## src/rtl/ntt_pkg.sv

```systemverilog
// Shared types and helpers for the NTT schedule controller.
// W is the shared 32-bit width used by helpers and the cycle counter.
package ntt_pkg;

  localparam int W = 32;

  typedef enum logic [1:0] {
    IDLE,
    RUN,
    DRAIN,
    DONE
  } ctrl_state_t;

  // Open a zero bit at position s, shifting bits >= s up by one.
  function automatic logic [W-1:0] insert_zero_bit(
    input logic [W-1:0] c,
    input logic [W-1:0] s
  );
    logic [W-1:0] lo;
    lo = c & ((W'(1) << s) - W'(1));
    return ((c >> s) << (s + W'(1))) | lo;
  endfunction

endpackage

```

## src/rtl/ntt_addr_delay.sv

```systemverilog
// Reset-cleared shift register carrying {valid, addr_a, addr_b}.
// Aligns write-back addresses with the read + butterfly latency.
module ntt_addr_delay #(
  parameter int DEPTH = 2,
  parameter int AW    = 8
) (
  input  logic          clk,
  input  logic          reset,
  input  logic          valid_i,
  input  logic [AW-1:0] a_i,
  input  logic [AW-1:0] b_i,
  output logic          valid_o,
  output logic [AW-1:0] a_o,
  output logic [AW-1:0] b_o
);

  logic [DEPTH-1:0] v_q;
  logic [AW-1:0]    a_q [DEPTH];
  logic [AW-1:0]    b_q [DEPTH];

  always_ff @(posedge clk or posedge reset) begin
    if (reset) begin
      v_q <= '0;
      for (int i = 0; i < DEPTH; i++) begin
        a_q[i] <= '0;
        b_q[i] <= '0;
      end
    end else begin
      v_q[0] <= valid_i;
      a_q[0] <= a_i;
      b_q[0] <= b_i;
      for (int i = 1; i < DEPTH; i++) begin
        v_q[i] <= v_q[i-1];
        a_q[i] <= a_q[i-1];
        b_q[i] <= b_q[i-1];
      end
    end
  end

  assign valid_o = v_q[DEPTH-1];
  assign a_o     = a_q[DEPTH-1];
  assign b_o     = b_q[DEPTH-1];

endmodule

```

## src/rtl/ntt_stage_ctrl.sv

```systemverilog
// In-place radix-2 NTT/iNTT schedule controller with drained stages.
// Optional busy-cycle counter behind NTT_STAGE_CTRL_PERF_EN.
module ntt_stage_ctrl
  import ntt_pkg::*;
#(
  parameter  int N      = 256,
  parameter  int RD_LAT = 1,
  parameter  int BF_LAT = 1,
  localparam int LOGN   = $clog2(N),
  localparam int SW     = $clog2(LOGN) + 1
) (
  input  logic            clk,
  input  logic            reset,
  input  logic            start,
  input  logic            mode_in,
  output logic            busy,
  output logic            done,
  output logic            iNTT_mode,
  output logic            rd_en,
  output logic [LOGN-1:0] rd_addr_a,
  output logic [LOGN-1:0] rd_addr_b,
  output logic [LOGN-2:0] tw_idx,
  output logic            wr_en,
  output logic [LOGN-1:0] wr_addr_a,
  output logic [LOGN-1:0] wr_addr_b,
`ifdef NTT_STAGE_CTRL_PERF_EN
  output logic [W-1:0]    cycles,
`endif
  output logic [SW-1:0]   stage
);

  localparam int DL = RD_LAT + BF_LAT;
  localparam int DW = (DL > 1) ? $clog2(DL) : 1;
  localparam int CW = LOGN - 1;

  ctrl_state_t   state_q;
  logic [CW-1:0] c_q;
  logic [SW-1:0] s_q;
  logic [DW-1:0] d_q;
  logic          mode_q;

  always_ff @(posedge clk or posedge reset) begin
    if (reset) begin
      state_q <= IDLE;
      c_q     <= '0;
      s_q     <= '0;
      d_q     <= '0;
      mode_q  <= 1'b0;
    end else begin
      case (state_q)
        IDLE: begin
          if (start) begin
            state_q <= RUN;
            mode_q  <= mode_in;
            c_q     <= '0;
            s_q     <= '0;
          end
        end
        RUN: begin
          if (c_q == '1) begin
            state_q <= DRAIN;
            d_q     <= '0;
          end else begin
            c_q <= c_q + CW'(1);
          end
        end
        DRAIN: begin
          if (d_q == DW'(DL - 1)) begin
            if (s_q == SW'(LOGN - 1)) begin
              state_q <= DONE;
            end else begin
              state_q <= RUN;
              s_q     <= s_q + SW'(1);
              c_q     <= '0;
            end
          end else begin
            d_q <= d_q + DW'(1);
          end
        end
        DONE: state_q <= IDLE;
        default: state_q <= IDLE;
      endcase
    end
  end

  assign busy      = (state_q == RUN) || (state_q == DRAIN);
  assign done      = (state_q == DONE);
  assign rd_en     = (state_q == RUN);
  assign iNTT_mode = mode_q;
  assign stage     = s_q;

  logic [LOGN-1:0] addr_a;
  logic [LOGN-1:0] addr_b;
  logic [CW-1:0]   k;
  logic [CW-1:0]   tw;

  always_comb begin
    addr_a = LOGN'(insert_zero_bit(W'(c_q), W'(s_q)));
    addr_b = addr_a | (LOGN'(1) << s_q);
    k      = c_q & ((CW'(1) << s_q) - CW'(1));
    tw     = k << (SW'(CW) - s_q);
  end

  // Addresses are forced to zero when idle so the delay line and
  // the write port see clean zeros outside of RUN.
  assign rd_addr_a = rd_en ? addr_a : '0;
  assign rd_addr_b = rd_en ? addr_b : '0;
  assign tw_idx    = rd_en ? tw : '0;

  ntt_addr_delay #(
    .DEPTH (DL),
    .AW    (LOGN)
  ) u_delay (
    .clk     (clk),
    .reset   (reset),
    .valid_i (rd_en),
    .a_i     (rd_addr_a),
    .b_i     (rd_addr_b),
    .valid_o (wr_en),
    .a_o     (wr_addr_a),
    .b_o     (wr_addr_b)
  );

`ifdef NTT_STAGE_CTRL_PERF_EN
  logic [W-1:0] cyc_q;

  always_ff @(posedge clk or posedge reset) begin
    if (reset) begin
      cyc_q <= '0;
    end else if (state_q == IDLE && start) begin
      cyc_q <= '0;
    end else if (busy) begin
      cyc_q <= cyc_q + W'(1);
    end
  end

  assign cycles = cyc_q;
`endif

endmodule

```

## config.mk

```make
export PLATFORM = asap7
export DESIGN_NAME = ntt_stage_ctrl
export DESIGN_NICKNAME = d
export VERILOG_FILES = /design/src/rtl/ntt_pkg.sv /design/src/rtl/ntt_addr_delay.sv /design/src/rtl/ntt_stage_ctrl.sv
export SDC_FILE = /design/constraint.sdc
export NUM_CORES = 1
export LEC_CHECK = 0
export BUFFER_PORTS_ARGS = -buffer_cell BUFx2_ASAP7_75t_R
export CORE_UTILIZATION = 52
export CORNER = TC
export DETAILED_ROUTE_END_ITERATION = 16
export PLACE_DENSITY_LB_ADDON = 0.05
export SYNTH_ARGS = -nofsm -noshare
export SYNTH_HDL_FRONTEND = slang
export SYNTH_SLANG_ARGS = --single-unit
```

## constraint.sdc

```tcl
# times in ps, capacitances in fF
create_clock -name clk -period 360 [get_ports clk]
set_clock_uncertainty 20 [all_clocks]
set_input_delay 72 -clock clk [delete_from_list [all_inputs] [get_ports clk]]
set_output_delay 72 -clock clk [all_outputs]
set_load 2 [all_outputs]
```

## Yosys cells after proc, flatten, opt, wreduce, memory -nomap -nowiden

Cells that the tools add are included.
W data, S select, Z words.

| cells by class | value |
|---|---|
| add/subtract/negate cells | 7 |
| equal/unequal tests | 10 |
| shift-type cells | 6 |
| multiplexer cells | 20 |
| bitwise gates (word level) | 4 |
| reduce and logical (&&, ||, !) cells | 10 |

Operator list:

| kind | number |
|---|---|
| $mux W7 | 5 |
| $shl A32 B5 Y8 | 1 |
| $shr A7 B4 Y32 | 1 |
| $pmux W7 S3 | 1 |
| $mux W8 | 2 |
| $or A8 B8 Y8 | 2 |
| $shl A1 B4 Y8 const A | 2 |
| $mux W4 | 3 |
| $and A7 B8 Y8 | 1 |
| $mux W2 | 4 |
| $ne A2 B2 Y1 const B | 4 |
| $pmux W2 S4 | 1 |
| $pmux W4 S2 | 1 |
| $sub A8 B1 Y8 const B | 1 |
| $add A7 B1 Y7 const B | 1 |
| $and A7 B7 Y7 | 1 |
| $eq A7 B7 Y1 const B | 1 |
| $shl A1 B4 Y7 const A | 1 |
| $shl A7 B4 Y7 | 1 |
| $sub A7 B1 Y7 const B | 1 |
| $add A4 B1 Y5 const B | 1 |
| $reduce_and A5 Y1 | 1 |
| $add A4 B1 Y4 const B | 1 |
| $eq A2 B2 Y1 const B | 2 |
| other kinds (14) | 17 |

| word-level totals | value |
|---|---|
| bits in registers | 49 |
| input port bits | 4 |
| output and inout bits | 48 |
| logic and storage cells | 67 |

## Longest topological paths before layout

| logic depth | value |
|---|---|
| depth in word-level cells | 6 |
| depth in mapped cells | 8 |
| gate-level depth less buffers | 6 |

## Cells and area by module

A second synthesis with hierarchy kept.

| second synthesis, totals | value |
|---|---|
| cell total of the unflattened synthesis | 313 |
| area total of the unflattened synthesis | 42.253 µm² |

By module, submodules not included:

| module | times used | cells each | area an instance (µm²) | seq. area each (µm²) |
|---|---|---|---|---|
| ntt_stage_ctrl | 1 | 227 | 25.602 | 5.686 |
| ntt_addr_delay | 1 | 86 | 16.650 | 12.889 |

## Worst setup path before layout

OpenSTA, ideal clock, no wires.

| path | value |
|---|---|
| path type | register -> output |
| from | register s_q[0], in the netlist stage[0] |
| to | output port rd_addr_b[3] |
| arrival | 267.9 ps |
| required time | 268.0 ps |
| path slack | 0.1 ps |
| stages on the path, launching flop included | 9 |
| buffers on the path | 2 |
| cell sequence | DFFASRHQNx1 > BUFx6f > BUFx12f > NOR2x2 > AO21x1 > AO32x1 > OA22x2 > OA211x2 > OA21x2 |

| between the ends | value |
|---|---|
| longest elaborated chain between the ends | 6 |
| elaborated cells between the ends (all ways) | 10 |
| classes of those cells | 2 x add/sub; 4 x shift; 1 x mux; 3 x bitwise |

RTL lines:

| item | line | source |
|---|---|---|
| start, declared | ntt_stage_ctrl.sv:38 | `logic [SW-1:0] s_q;` |
| start signal, assigned | ntt_stage_ctrl.sv:73 | `s_q <= s_q + SW'(1);` |
| parallel branches: the longest is 4 deep, another holds $add A4 B1 Y5 | -- |  |
| $or A8 B8 Y8 (*) | ntt_stage_ctrl.sv:99 | `addr_b = addr_a \| (LOGN'(1) << s_q);` |
| $mux W8 (*) | ntt_stage_ctrl.sv:107 | `assign rd_addr_b = rd_en ? addr_b : '0;` |
| end, declared | ntt_stage_ctrl.sv:21 | `output logic [LOGN-1:0] rd_addr_b,` |

Every way passes the cells marked *.

## Worst setup path after layout

| path | value |
|---|---|
| from | register s_q[0], in the netlist stage[0] |
| to | output port rd_addr_b[7] |

The elaborated chain is that of the path after synthesis.

==> qor.yml <==
floorplan:
  coreArea_um2: 76.0
  die_h_um: 10.9
  placementRows: 32
  initial_utilization: 0.538
  full_die_area_um2: 118
  floorplan.io_pins: 52
  chipWidth_um: 10.9
sta:
  maxClockFrequency_mhz: 2160
  timing_worst_slew_pin_value_ps: 204
  finalCriticalPeriod_ps: 463
  timing.final.crit_share: 1.29
  worst_hold_check_slack_ps: 20.8
  slew-limit-headroom: 0.361
  timing_max_transition_violations_final: 0
  timing.setup.tns_ps: -1732
  final_hold_viol_count: 0
  timing.final.ws_setup_ps: -103
  rsz_0062_raised_after_global_routing: "yes"
  setup_viol_count_final: 27
grt:
  grt_usage: 0.0917
  wire_length_of_the_first_global_routing_pass_um: 1410
  grt_use_m2: 0.182
  use_m4: 0.0254
  grt_start_max_net_pins: 50
  gr-max-usage-layer: "M3"
  grt_pass1_vias: 2945
  global_route.overflow_total: 0
  groute.layer.m3.usage: 0.207
routing:
  m4RoutedLength_um: 85
  drc_errors: 0
  routedLengthm2_um: 284
  detail_route.wirelength_um: 876
  vias: 3191
  postRouteAntennaNets: 0
  routed_via_density: 6.22
  initialDrtViolationCount: 96
  wl_per_cell_um: 1.71
  dr_wl_m3_um: 471
  dr_pass1_iterations: 4
setup_path:
  critical-path-top-delay-family: "compound AO/OA/AOI/OAI gates"
  critPathCaptureType: "primary output"
  path_buf_inv: 3
  critPathSlowestCell: "DFFASRHQNx1_ASAP7_75t_R"
  timing.critical_path.from_type: "register"
  critPathMaxStageDelay_ps: 80
  cp_data_arrival_time_ps: 371
  crit_fanout: 7
  critPathRequiredTime_ps: 268
  cpMostUsedCell: "BUFx6f_ASAP7_75t_R"
  critical_path_cell_by_cell: "BUFx6f -> BUFx12f -> AO21x1 -> AO32x1 -> OA22x2 -> OA211x2 -> OA21x2 -> BUFx6f"
  critPathKind: "register to primary output"
synth:
  netlist_top_cells_area: "DFFASRHQNx1_ASAP7_75t_R, OA21x2_ASAP7_75t_R, INVx1_ASAP7_75t_R"
  post_synth.cell_area_avg_um2: 0.134
  post_synth_instance_area_um2: 40.9
  synth.yosys.seq_area_share: 0.454
  yosysTopAreaCell: "DFFASRHQNx1_ASAP7_75t_R"
  ys.warnings.count: 1
  synth_seq_cells: 49
  yosysUniqueCellTypes: 37
  yosysTopAreaCellShare: 0.454
  syn-instance-count: 306
clocking:
  tritoncts: "built"
  tritoncts.num_buffers: 5
  clk_pin_slew_worst_paths_ps: 53
  cts_htree_levels: 2
  clk_latency_ps: 61
  cts_max_path_buffers: 2
  cts.sinks: 49
  root_cell_of_the_clock_tree: "BUFx2_ASAP7_75t_R"
power_and_ir_drop:
  total_power_mw: 0.868
  ir_drop_uv: 3940
  cellPowerDensity_nw_per_um2: 16000
  leakage_component_of_the_power_nw: 48.2
run_status:
  status: "finished with violations"
  failed_checks: "setup timing"
cells_and_area:
  final_net_count: 452
  final_layout_size_suffix_gt1_frac: 0.450
  num_antenna_cells: 0
  synthToLayoutAreaGrowth_pct: 32.3
worst_hold_path:
  hold_path.class: "register to register"
place:
  globalplace.congestion: 0.557
  numPortBuffers: 51
  dpl.hpwl_um: 671
run:
  drv.max_cap_violation_count: 0
-- logic make-up after synthesis --
| logic type | Yosys count | share of synthesized area |
|---|---|---|
| AO/OA/AOI/OAI | 82 | 0.220 |
| flip-flops | 49 | 0.454 |
| buffers and inverters | 91 | 0.134 |
| XOR/XNOR | 3 | 0.0118 |
| other | 1 | 0.00107 |
| AND/OR/NAND/NOR | 80 | 0.179 |
-- timing repair --
item                                    in CTS  in global routing
endpoints found under the setup margin      24                 29
cloned                                       2                  0
setup buffers                               15                  4
gates resized for setup                     26                  4
hold buffers                                 0                  0
pin swaps                                   13                  6
-- power breakdown --
part	internal [mW]	switching, mW	total, mW	leakage, nW
Clock	0.0199	0.0592	0.0791	0.722
Sequential	0.238	0.0275	0.266	8.39
Combinational	0.277	0.246	0.523	39.1
-- cell usage after synthesis --
cell and instances:
BUFx2_ASAP7_75t_R 29, OA211x2_ASAP7_75t_R 11, OR5x1_ASAP7_75t_R 1, AOI211x1_ASAP7_75t_R 1, AO221x1_ASAP7_75t_R 1, OAI21x1_ASAP7_75t_R 7, BUFx3_ASAP7_75t_R 5, OA21x2_ASAP7_75t_R 25
OAI22x1_ASAP7_75t_R 2, XOR2x2_ASAP7_75t_R 1, NOR2x2_ASAP7_75t_R 1, AO211x2_ASAP7_75t_R 1, XNOR2x2_ASAP7_75t_R 2, OA31x2_ASAP7_75t_R 1, AND4x1_ASAP7_75t_R 6, AND2x2_ASAP7_75t_R 15
DFFASRHQNx1_ASAP7_75t_R 49, TIEHIx1_ASAP7_75t_R 1, AOI21x1_ASAP7_75t_R 5, NOR2x1_ASAP7_75t_R 9, AND5x1_ASAP7_75t_R 2, AND3x1_ASAP7_75t_R 14, OA22x2_ASAP7_75t_R 1, OR3x1_ASAP7_75t_R 12
AO21x2_ASAP7_75t_R 2, AO21x1_ASAP7_75t_R 19, OR2x2_ASAP7_75t_R 4, INVx1_ASAP7_75t_R 52, NAND2x2_ASAP7_75t_R 1, OR4x1_ASAP7_75t_R 4, INVx3_ASAP7_75t_R 1, BUFx12f_ASAP7_75t_R 1
INVx2_ASAP7_75t_R 1, BUFx4f_ASAP7_75t_R 1, BUFx6f_ASAP7_75t_R 1, NAND2x1_ASAP7_75t_R 11, AO32x1_ASAP7_75t_R 6
-- sequential cells by signal, indices dropped and copies added, names as in the netlist --
register     flops
d_q              1
c_q              7
state_q          2
u_delay.a_q      8
u_delay.v_q      2
u_delay.a_o      8
u_delay.b_q      8
iNTT_mode        1
u_delay.b_o      8
stage            4
-- path summary, 6_finish.rpt --
kind / startpoint / end / slack (ps) / depth (start not counted)
max in group asynchronous: reset / u_delay.b_o[7] / 244 / 2
max: stage[0] / rd_addr_b[7] / -103 / 8
min reg2reg: u_delay.a_q[15] / u_delay.a_o[7] / 21 / 1
min: u_delay.a_q[15] / u_delay.a_o[7] / 21 / 1
max reg2reg: stage[0] / u_delay.a_q[8] / -35 / 15
min in group asynchronous: reset / u_delay.b_o[6] / 33 / 2
-- final cells by class --
class / count / area (µm²)
Clock buffer: 5 / 0.365
Clock inverter: 3 / 0.525
Fill cell: 410 / 21.9
Inverter: 54 / 2.43
Multi-Input combinational cell: 165 / 17.2
Sequential cell: 49 / 18.6
Tap cell: 64 / 1.87
Tie cell: 49 / 2.14
Timing Repair Buffer: 123 / 11.0
Timing Repair inverter: 1 / 0.0437
-- metrics by stage --
step | area (µm²) | utilization | cells | setup WS (ps)
finish | 54.2 | 0.712 | 513 | -103
floorplan | 43.0 | - | 354 | 0.0841
global route | 54.2 | 0.712 | 513 | -112
detailed placement | 50.5 | 0.664 | 484 | -26.8
CTS | 53.6 | 0.705 | 509 | -96.8
global placement | 50.5 | 0.664 | 484 | -23.4
-- cells in the final DEF (no fill, tap or decap), drive strengths merged, types with 2 or more instances in the layout --
master       n
INV         57
AND3        14
XNOR2        2
OAI21        7
AOI21        5
AO32         6
OR2          4
AND2        15
AND4         6
OR3         12
AND5         2
AO21        21
TIEHI       49
OA211       11
OA21        25
NOR2        10
OR4          4
NAND2       12
BUF        128
DFFASRHQN   49
OAI22        2
-- layer usage --
| layer | share of wire | up-vias |
|---|---|---|
| M5 | 0.039 | 0 |
| M1 | - | 1228 |
| M6 | 0 | 0 |
| M3 | 0.54 | 213 |
| M7 | 0 | - |
| M2 | 0.32 | 1707 |
| M4 | 0.097 | 43 |
No activity file was read; power rests on OpenSTA's default activity.
